`src/rtl/known_sink_update.sv`:
```
// known_sink_update: records sink_id in the shared knownSinks table, appending it and bumping the count if absent.
// Optional build macro KSU_FIFO_REPLACE_EN: a full table overwrites the oldest slot round-robin instead of dropping.
module known_sink_update #(
  parameter int                    WORD_WIDTH    = 16,
  parameter int                    MAX_SINKS     = 32,
  parameter logic [WORD_WIDTH-1:0] KS_BASE       = 16'h0008,
  parameter logic [WORD_WIDTH-1:0] KS_COUNT_ADDR = 16'h0688
) (
  input  logic                  i_clock,
  input  logic                  i_nrst,
  input  logic                  i_en,
  input  logic                  i_start,
  input  logic [WORD_WIDTH-1:0] i_sink_id,
  input  logic [WORD_WIDTH-1:0] i_data_in,
  output logic [WORD_WIDTH-1:0] o_address,
  output logic                  o_wr_en,
  output logic [WORD_WIDTH-1:0] o_data_out,
  output logic                  o_duplicate,
  output logic                  o_overflow,
  output logic                  o_done
);

  localparam logic [WORD_WIDTH-1:0] MAX_W = WORD_WIDTH'(MAX_SINKS);

  typedef enum logic [2:0] {
    S_WAIT_EN, S_IDLE, S_RD_CNT, S_CMP, S_APPEND, S_WR_CNT, S_DONE
  } state_t;

  state_t                r_state, w_state;
  logic [WORD_WIDTH-1:0] r_id, w_id;
  logic [WORD_WIDTH-1:0] r_cnt, w_cnt;
  logic [WORD_WIDTH-1:0] r_j, w_j;
  logic [WORD_WIDTH-1:0] r_address, w_address;
  logic [WORD_WIDTH-1:0] r_dataOut, w_dataOut;
  logic                  r_wrEn, w_wrEn;
  logic                  r_duplicate, w_duplicate;
  logic                  r_overflow, w_overflow;
  logic                  r_done, w_done;
  logic [WORD_WIDTH-1:0] w_cntClamped;
  logic [WORD_WIDTH-1:0] w_jNext;

`ifdef KSU_FIFO_REPLACE_EN
  localparam int RP_W = $clog2(MAX_SINKS);
  logic [RP_W-1:0] r_rp, w_rp;
`endif

  // A corrupt count above capacity is treated as a full table.
  assign w_cntClamped = (i_data_in > MAX_W) ? MAX_W : i_data_in;
  assign w_jNext      = r_j + WORD_WIDTH'(1);

  always_comb begin
    w_state     = r_state;
    w_id        = r_id;
    w_cnt       = r_cnt;
    w_j         = r_j;
    w_address   = r_address;
    w_dataOut   = r_dataOut;
    w_wrEn      = r_wrEn;
    w_duplicate = r_duplicate;
    w_overflow  = r_overflow;
    w_done      = r_done;
`ifdef KSU_FIFO_REPLACE_EN
    w_rp        = r_rp;
`endif
    case (r_state)
      S_WAIT_EN: begin
        if (i_en) begin
          w_done      = 1'b0;
          w_duplicate = 1'b0;
          w_overflow  = 1'b0;
          w_wrEn      = 1'b0;
          w_address   = KS_COUNT_ADDR;
          w_state     = S_IDLE;
        end
      end
      S_IDLE: begin
        if (i_start) begin
          w_id      = i_sink_id;
          w_address = KS_COUNT_ADDR;
          w_state   = S_RD_CNT;
        end
      end
      S_RD_CNT: begin
        w_cnt = w_cntClamped;
        if (w_cntClamped == '0) begin
          w_state = S_APPEND;
        end else begin
          w_j       = '0;
          w_address = KS_BASE;
          w_state   = S_CMP;
        end
      end
      // data_in holds entry r_j; the address for entry r_j+1 is issued in the same cycle.
      S_CMP: begin
        if (i_data_in == r_id) begin
          w_duplicate = 1'b1;
          w_state     = S_DONE;
        end else begin
          w_j = w_jNext;
          if (w_jNext == r_cnt) begin
            w_state = S_APPEND;
          end else begin
            w_address = KS_BASE + (w_jNext << 1);
          end
        end
      end
      S_APPEND: begin
        if (r_cnt < MAX_W) begin
          w_address = KS_BASE + (r_cnt << 1);
          w_dataOut = r_id;
          w_wrEn    = 1'b1;
          w_state   = S_WR_CNT;
        end else begin
          w_overflow = 1'b1;
`ifdef KSU_FIFO_REPLACE_EN
          w_address  = KS_BASE + WORD_WIDTH'({r_rp, 1'b0});
          w_dataOut  = r_id;
          w_wrEn     = 1'b1;
          w_rp       = (r_rp == RP_W'(MAX_SINKS - 1)) ? '0 : r_rp + RP_W'(1);
`endif
          w_state    = S_DONE;
        end
      end
      S_WR_CNT: begin
        w_address = KS_COUNT_ADDR;
        w_dataOut = r_cnt + WORD_WIDTH'(1);
        w_wrEn    = 1'b1;
        w_state   = S_DONE;
      end
      S_DONE: begin
        w_wrEn  = 1'b0;
        w_done  = 1'b1;
        w_state = S_WAIT_EN;
      end
      default: w_state = S_WAIT_EN;
    endcase
  end

  always_ff @(posedge i_clock or negedge i_nrst) begin
    if (!i_nrst) begin
      r_state     <= S_WAIT_EN;
      r_id        <= '0;
      r_cnt       <= '0;
      r_j         <= '0;
      r_address   <= KS_COUNT_ADDR;
      r_dataOut   <= '0;
      r_wrEn      <= 1'b0;
      r_duplicate <= 1'b0;
      r_overflow  <= 1'b0;
      r_done      <= 1'b0;
`ifdef KSU_FIFO_REPLACE_EN
      r_rp        <= '0;
`endif
    end else begin
      r_state     <= w_state;
      r_id        <= w_id;
      r_cnt       <= w_cnt;
      r_j         <= w_j;
      r_address   <= w_address;
      r_dataOut   <= w_dataOut;
      r_wrEn      <= w_wrEn;
      r_duplicate <= w_duplicate;
      r_overflow  <= w_overflow;
      r_done      <= w_done;
`ifdef KSU_FIFO_REPLACE_EN
      r_rp        <= w_rp;
`endif
    end
  end

  assign o_address   = r_address;
  assign o_wr_en     = r_wrEn;
  assign o_data_out  = r_dataOut;
  assign o_duplicate = r_duplicate;
  assign o_overflow  = r_overflow;
  assign o_done      = r_done;

endmodule
```
`config.mk`:
```
export PLATFORM = asap7
export DESIGN_NAME = known_sink_update
export DESIGN_NICKNAME = d
export VERILOG_FILES = /design/src/rtl/known_sink_update.sv
export SDC_FILE = /design/constraint.sdc
export NUM_CORES = 1
export LEC_CHECK = 0
export BUFFER_PORTS_ARGS = -buffer_cell BUFx2_ASAP7_75t_R
export CAP_MARGIN = 25
export CORE_MARGIN = 2.5
export CORE_UTILIZATION = 63
export CORNER = BC
export CTS_CLUSTER_DIAMETER = 5
export CTS_CLUSTER_SIZE = 16
export DETAILED_ROUTE_END_ITERATION = 7
export PLACE_DENSITY = 0.95
export SLEW_MARGIN = 20
export SYNTH_ARGS = -nofsm -noshare
export SYNTH_HDL_FRONTEND = slang
export SYNTH_SLANG_ARGS = --single-unit
export TNS_END_PERCENT = 20
```
`constraint.sdc`:
```
# times in ps, capacitances in fF
create_clock -name i_clock -period 665 [get_ports i_clock]
set_input_delay 199.5 -clock i_clock [delete_from_list [all_inputs] [get_ports i_clock]]
set_output_delay 199.5 -clock i_clock [all_outputs]
set_load 1 [all_outputs]
```
==> metrics, run 1 <==
status completed; drt wl/cell 2.25 um; grt total ovfl 0; I/O pin total 72; Setup CP Type in2reg; standard-cell rows 39; relative slew slack 0.345; Layout area overhead 11.9%; port bufs 70; post-route minimum period 408 ps; PostCTS Resize Cnt 0; die extent in x 15.9 um; CP peak stage delay 56 ps; max-cap violations 0; hold crit path type reg2reg; Lkg Pwr 41.5 nW; WP data required 706 ps; # diodes 0; Post-route DRC 0; H-Tree Depth 3; part of the cycle the worst path needs 0.614; synth unique cells 39; cell chain of the critical path BUFx2, XNOR2x2, OR4x1, OR4x1, OA211x2, INVx1, AND2x2, AOI21x1; Post-CTS Setup Bufs 0; Die Height 15.9 um; Seq/Total Area, Yosys 0.388; CTS Hold Buffers Added 0; first-pass GRT wire length 2600 um; Startpoint Class primary input; Fin. Hold Viols 0; gr usage total 0.0796; vias in the first global route 5,006; initial core utilization 0.652; VDD IR-drop max 3.58 mV; clock skew 3.87 ps; Worst-Skew Late Latency 49 ps; fraction of layout cells with a size suffix above 1 0.302; Mapped Area 74.2 um^2; total power divided by cell area 10,400 nW/um^2; vias per cell 7.64; clk sinks 76; slowest CP cell OA211x2; measured slew at the worst slew-check pin 210 ps; RSZ-0062 raised after global routing false; final WL 1660 um; placed instance count 722; DIE AREA 251 um^2; Avg Cell Area, Syn 0.139 um^2; total iterations of the first detailed-routing run 4; core area 114 um^2; maximum number of pins on one net before global-route repair 48; Final Instance Area 83.0 um^2; Critical Path Most Common Cell OR4x1; HPWL after DPL 1270 um; Max FO, Critical Path 22; final setup TNS 0 ps; Root Buffer BUFx4; CTS Buf Count 9; nature of the critical path endpoint flip-flop; CTS tree done; Ys Warns 1; Hold Slack 38.4 ps; Clk pin slew, worst setup/hold paths 19 ps; Slew Limit Fails 0; DR vias 5,636; Syn Inst Count 534; gpl congestion 0.565; final std cells w/o fill 738; # setup viols final 0; synthesized flop and latch total 76; Post-layout nets 691; fmax 2450 MHz; Arr. time, crit path 450 ps; CTS max path bufs 2; Placed Instance Area 81.4 um^2; commonest non-fill, non-tap cells in the layout DFFASRHQNx1, TIEHIx1, BUFx2; Final ANT Viol Nets 0; iteration-0 DRC count of the detailed router 181
-- final cells by class --
type / count / area (um^2)
multi-input combinational: 362 / 39.2
fill: 488 / 30.8
sequential: 76 / 28.8
timing repair buffer: 71 / 5.19
tie: 77 / 3.37
inverter: 58 / 2.54
tap: 78 / 2.27
clock buffer: 9 / 0.919
clock inverter: 7 / 0.612
-- critical path: cells and delay by family --
kind            cells  cell delay (ps)
simple gates        3               95
compound gates      2               63
buf+inv             2               56
xor+xnor            1               25
-- registers in the layout (all words and copies together), names as in the netlist --
name / cells
o_data_out: 16
r_id: 16
r_j: 16
o_address: 15
r_cnt: 6
r_state: 3
o_done: 1
o_duplicate: 1
o_overflow: 1
o_wr_en: 1
-- metrics by stage --
stage                     power (mW)  worst slack [ps]   util
after CTS                      0.858               265  0.729
after detailed placement       0.753               216  0.716
final                          0.861               257  0.729
after floorplan                0.691               269      -
after global routing           0.888               257  0.729
after global placement         0.743               220  0.716
-- power breakdown --
group	leakage, nW	total [mW]	switching, mW	internal [mW]
logic	32.1	0.440	0.212	0.228
clock network	1.14	0.108	0.0683	0.0393
registers	8.31	0.313	0.0811	0.232
total	41.5	0.861	0.362	0.499
-- synth_stat cells, drive strengths merged --
| master | n | area [um^2] |
|---|---|---|
| DFFASRHQN | 76 | 28.8 |
| INV | 58 | 2.54 |
| AO21 | 50 | 4.37 |
| BUF | 36 | 3.48 |
| NOR2 | 34 | 3.09 |
| OR3 | 32 | 2.83 |
| OA21 | 31 | 3.16 |
| XNOR2 | 28 | 4.49 |
| OAI21 | 26 | 3.03 |
| OR4 | 25 | 2.55 |
| AND2 | 20 | 1.75 |
| NAND2 | 17 | 1.49 |
| AND3 | 14 | 1.22 |
| AOI21 | 11 | 1.28 |
| AND4 | 10 | 1.02 |
| OR2 | 10 | 0.875 |
| AOI211 | 8 | 1.40 |
| OR5 | 8 | 0.933 |
| OA211 | 6 | 0.700 |
| AO22 | 5 | 0.656 |
| XOR2 | 5 | 0.816 |
| AO32 | 4 | 0.467 |
| OA31 | 4 | 0.875 |
| AND5 | 3 | 0.525 |
| NOR3 | 3 | 0.481 |
| OA22 | 3 | 0.437 |
| NAND3 | 2 | 0.321 |
| OAI22 | 2 | 0.292 |
| OA222 | 1 | 0.175 |
| TIEHI | 1 | 0.0437 |
| TIELO | 1 | 0.0437 |
-- kinds of logic (layout without fill, tap and decap cells) --
logic type | after synthesis | count (layout) | synth area share
flops | 76 | 76 | 0.388
compound gates | 151 | 151 | 0.227
other cells | 2 | 77 | 0.00118
xor+xnor | 33 | 33 | 0.0716
simple gates | 178 | 178 | 0.230
buf+inv | 94 | 145 | 0.0812
-- metal layers --
metal / GRT usage / vias to the layer above / wire length (um)
M4: 0.0358 / 61 / 260
M3: 0.169 / 530 / 862
M2: 0.156 / 3028 / 473
M5: 0.0256 / 0 / 61
M7: 0 / - / 0
M1: - / 2017 / -
M6: 0 / 0 / 0
-- worst paths after layout --
| check | endpoint | slack, ps | startpoint | cells after the start |
|---|---|---|---|---|
| worst max-delay path | r_j[9] | 257 | i_data_in[1] | 8 |
| worst min-delay path | o_address[5] | 38 | o_address[5] | 1 |
| worst max register to register | o_address[15] | 277 | r_state[2] | 7 |
| worst min register to register | o_address[5] | 38 | o_address[5] | 1 |
| max in group asynchronous | o_data_out[9] | 412 | i_nrst | 2 |
| min in group asynchronous | o_address[6] | 162 | i_nrst | 1 |
Power figures use the tool's default switching activity.
==> run 2: changes to the inputs <==
CORE_UTILIZATION = 59   (was 63)
PLACE_DENSITY = 0.91   (was 0.95)
clock period = 400 ps   (was 665 ps; I/O delays follow)
==> run 2 against run 1 <==
  * Register-to-register slack got worse by 230 ps
  * Global-route usage fell by 0.43 points
  * Die area rose by 4.6%
  * Non-clock buffer count rose by 9
  * Largest power group unchanged
  * Clock skew fell by 0.52 ps
  * Worst hold slack improved by 0.87 ps
  * Sequential cell count did not move
==> metrics, run 2 (synthesized netlist as in run 1, its figures left out) <==
grt total ovfl 0; final std cells w/o fill 747; Post-route DRC 0; die extent in x 16.2 um; Lkg Pwr 42.5 nW; CTS Hold Buffers Added 0; relative slew slack 0.617; Max FO, Critical Path 17; maximum number of pins on one net before global-route repair 42; HPWL after DPL 1280 um; VDD IR-drop max 8.96 mV; vias in the first global route 5,013; drt wl/cell 2.19 um; initial core utilization 0.617; Slew Limit Fails 0; Worst-Skew Late Latency 48 ps; # setup viols final 0; clock skew 3.35 ps; PostCTS Resize Cnt 0; Layout area overhead 13.2%; fraction of layout cells with a size suffix above 1 0.309; clk sinks 76; gpl congestion 0.576; CTS Buf Count 9; gr usage total 0.0753; Clk pin slew, worst setup/hold paths 17 ps; port bufs 70; first-pass GRT wire length 2570 um; Post-CTS Setup Bufs 0; total iterations of the first detailed-routing run 4; FILL cells 570; part of the cycle the worst path needs 0.890; hold crit path type reg2reg; Final Instance Area 84.0 um^2; Fin. Hold Viols 0; Placed Instance Area 82.3 um^2; max-cap violations 0; Root Buffer BUFx4; fmax 2810 MHz; vias per cell 7.41; commonest non-fill, non-tap cells in the layout DFFASRHQNx1, TIEHIx1, BUFx2; fin util 0.699; measured slew at the worst slew-check pin 123 ps; final WL 1640 um; RSZ-0062 raised after global routing false; CTS max path bufs 2; Arr. time, crit path 399 ps; H-Tree Depth 3; CTS tree done; placed instance count 733; Final ANT Viol Nets 0; Post-layout nets 700; standard-cell rows 40; WP data required 443 ps; Pwr Total 1.46 mW; nature of the critical path endpoint flip-flop; final setup TNS 0 ps; core area 120 um^2; total power divided by cell area 17,300 nW/um^2; I/O pin total 72; Setup CP Type reg2reg; DIE AREA 263 um^2; # diodes 0; status completed; Startpoint Class flip-flop; Die Height 16.2 um; iteration-0 DRC count of the detailed router 184; DR vias 5,539; post-route minimum period 356 ps
-- run 2: report_power, final --
group / total, mW / internal, mW / switching [mW]
Clock: 0.193 / 0.0972 / 0.0959
Combinational: 0.773 / 0.386 / 0.388
Sequential: 0.490 / 0.387 / 0.103
-- run 2: metrics by stage --
stage,hold WS (ps),setup slack [ps]
2_1_floorplan,36.9,83.5
3_3_place_gp,38.5,43.8
3_5_place_dp,39.6,40.0
4_1_cts,39.7,54.1
5_1_grt,40.7,39.9
6_report,39.3,44.0
-- run 2: layout make-up --
type                       instances  area [um^2]  share of cell area
tie                               77         3.37              0.0401
timing repair buffer              80         6.04              0.0719
clock inverter                     1       0.0729            0.000868
sequential                        76         28.8               0.343
inverter                          58         2.54              0.0302
clock buffer                      13         1.57              0.0188
tap                               80         2.33              0.0278
multi-input combinational        362         39.2               0.467
-- run 2: critical path: stages, from the launching register on --
cell         delay [ps]
DFFASRHQNx1          67
OR4x1                63
NOR3x1               31
BUFx3                24
AO32x1               21
OA211x2              23
AND5x2               51
NOR2x2               34
OA21x2               28
-- run 2: worst paths after layout --
path / startpoint / to / slack, ps / cells after the start
worst max-delay path: r_j[1] / o_address[3] / 44 / 8
worst min-delay path: o_address[5] / o_address[5] / 39 / 1
worst max register to register: r_j[1] / o_address[3] / 44 / 8
worst min register to register: o_address[5] / o_address[5] / 39 / 1
max in group asynchronous: i_nrst / o_address[3] / 229 / 2
min in group asynchronous: i_nrst / o_address[14] / 90 / 1
-- run 2: layer usage --
layer	GRT usage	routed length, um	vias up
M7	0	0	-
M5	0.0260	51	0
M2	0.155	520	2966
M3	0.152	813	494
M4	0.0359	254	47
M6	0	0	0
M1	-	-	2032
==> run 3: changes to the inputs <==
==> constraint.sdc (replaced) <==
# times in ps, capacitances in fF
create_clock -name i_clock -period 400 [get_ports i_clock]
set_input_delay 40 -clock i_clock [delete_from_list [all_inputs] [get_ports i_clock]]
set_output_delay 40 -clock i_clock [all_outputs]
set_load 1 [all_outputs]
==> run 3 against run 2 <==
  * First-iteration DRC count is 48% higher
  * Critical path depth down 1
  * Register-to-register slack worse by 2 ps
  * Worst hold slack got worse by 37 ps
  * Clock skew grew 0.31 ps
  * Sequential cell count did not move
  * Cell area rose by 0.95%
  * Non-clock buffer count grew 9
  * Die area unchanged
  * Setup slack got worse by 1.9 ps
  * Final cell count increased by 1.5%
  * Combinational power shrank 2%
==> metrics, run 3 (synthesized netlist as in run 1, its figures left out) <==
wl on M2 508 um; status completed; post-route minimum period 358 ps; most common cell after layout, fill and taps aside BUFx2; area occupied by multi-input gates 39.2 um^2; core area 120 um^2; pre-CTS setup slack 51.5 ps; Final Instance Area 84.8 um^2; hold crit path type in2reg; Max FO, Critical Path 17; Fin. Hold Viols 0; measured slew at the worst slew-check pin 194 ps; grt total ovfl 0; RSZ-0062 raised after global routing false; final worst slack 42.1 ps; die extent in x 16.2 um; M3 WL post-DR 848 um; DR vias 5,603; fmax 2790 MHz; clock skew 3.66 ps; Hold Slack 2.03 ps; total power divided by cell area 17,100 nW/um^2; maximum number of pins on one net before global-route repair 59; CTS tree done; Worst-Skew Late Latency 49 ps; CTS max path bufs 2; Placed Instance Area 81.9 um^2; nature of the critical path endpoint flip-flop; fraction of layout cells with a size suffix above 1 0.320; Pwr Total 1.45 mW; Slew Limit Fails 0; Arr. time, crit path 402 ps; gpl congestion 0.565; part of the cycle the worst path needs 0.895; I/O pin total 72; max-cap violations 0; first-pass GRT wire length 2590 um; total iterations of the first detailed-routing run 4; iteration-0 DRC count of the detailed router 272; WP data required 445 ps; FILL cells 594; placed instance count 729; vias in the first global route 5,096; port bufs 70; standard-cell rows 40; # setup viols final 0; # diodes 0; Die Height 16.2 um; Post-route DRC 0; Root Buffer BUFx4; VDD IR-drop max 11.0 mV; DIE AREA 263 um^2; Setup CP Type reg2reg; Clk pin slew, worst setup/hold paths 19 ps; drt wl/cell 2.18 um; initial core utilization 0.617; Startpoint Class flip-flop; M4 wire len 247 um; clk sinks 76; relative slew slack 0.395; CTS Buf Count 9; H-Tree Depth 3; Final ANT Viol Nets 0; final WL 1660 um; Layout area overhead 14.3%; PostCTS Resize Cnt 0; HPWL after DPL 1260 um; storage element area 28.8 um^2; commonest non-fill, non-tap cells in the layout BUFx2, DFFASRHQNx1, TIEHIx1; final std cells w/o fill 758; gr usage total 0.0749; fin util 0.706; Lkg Pwr 42.7 nW; vias per cell 7.39; Post-layout nets 709; final setup TNS 0 ps
## run 3: cell types whose count changed in the layout (fill, tap and decap cells not counted)
| cell | delta |
|---|---|
| BUFx8 | -2 |
| BUFx3 | -3 |
| CKINVDCx5p33 | +1 |
| BUFx6f | -1 |
| INVx4 | +1 |
| INVx3 | +1 |
| INVx5 | +2 |
| BUFx2 | +12 |
## run 3: power breakdown
part           internal (mW)  total [mW]  leakage [nW]  switching, mW
logic                  0.383       0.761          33.0          0.378
clock network         0.0812       0.195          1.33          0.114
registers              0.386       0.495          8.31          0.109
## run 3: final cells by class
class,count,area share
clock buffers,10,0.0136
repair buffers,89,0.0776
clock inverters,6,0.00894
inverters,58,0.0299
multi-input cells,362,0.463
flip-flops and latches,76,0.340
tie cells,77,0.0397
well taps,80,0.0275
## run 3: layer usage
layer | up-vias | global-route usage | part of all wire
M7 | - | 0 | 0
M6 | 0 | 0 | 0
M5 | 0 | 0.0217 | 0.031
M4 | 50 | 0.0387 | 0.15
M3 | 457 | 0.156 | 0.51
M2 | 3043 | 0.148 | 0.31
M1 | 2053 | - | -
## run 3: final timing paths
kind                              startpoint            to  slack, ps  depth (start not counted)
worst max-delay path                  r_j[0]  o_address[4]         42                          7
worst min-delay path            i_sink_id[5]       r_id[5]          2                          2
worst max register to register        r_j[0]  o_address[4]         42                          7
worst min register to register  o_address[8]  o_address[8]         39                          1
max in group asynchronous             i_nrst        r_j[1]        279                          2
min in group asynchronous             i_nrst  o_address[4]         32                          1
## run 3: critical path, stage by stage (launching register included)
cell	delay [ps]
DFFASRHQNx1	67
OR4x1	61
NOR3x1	43
AND4x1	37
AO32x1	27
AND5x2	49
NOR2x2	34
OA21x2	27
## run 3: repair_timing
item,CTS,global route
setup endpoints to repair,0,0
hold buffers,1,12
setup buffers,0,0
endpoints found under the hold margin,1,12
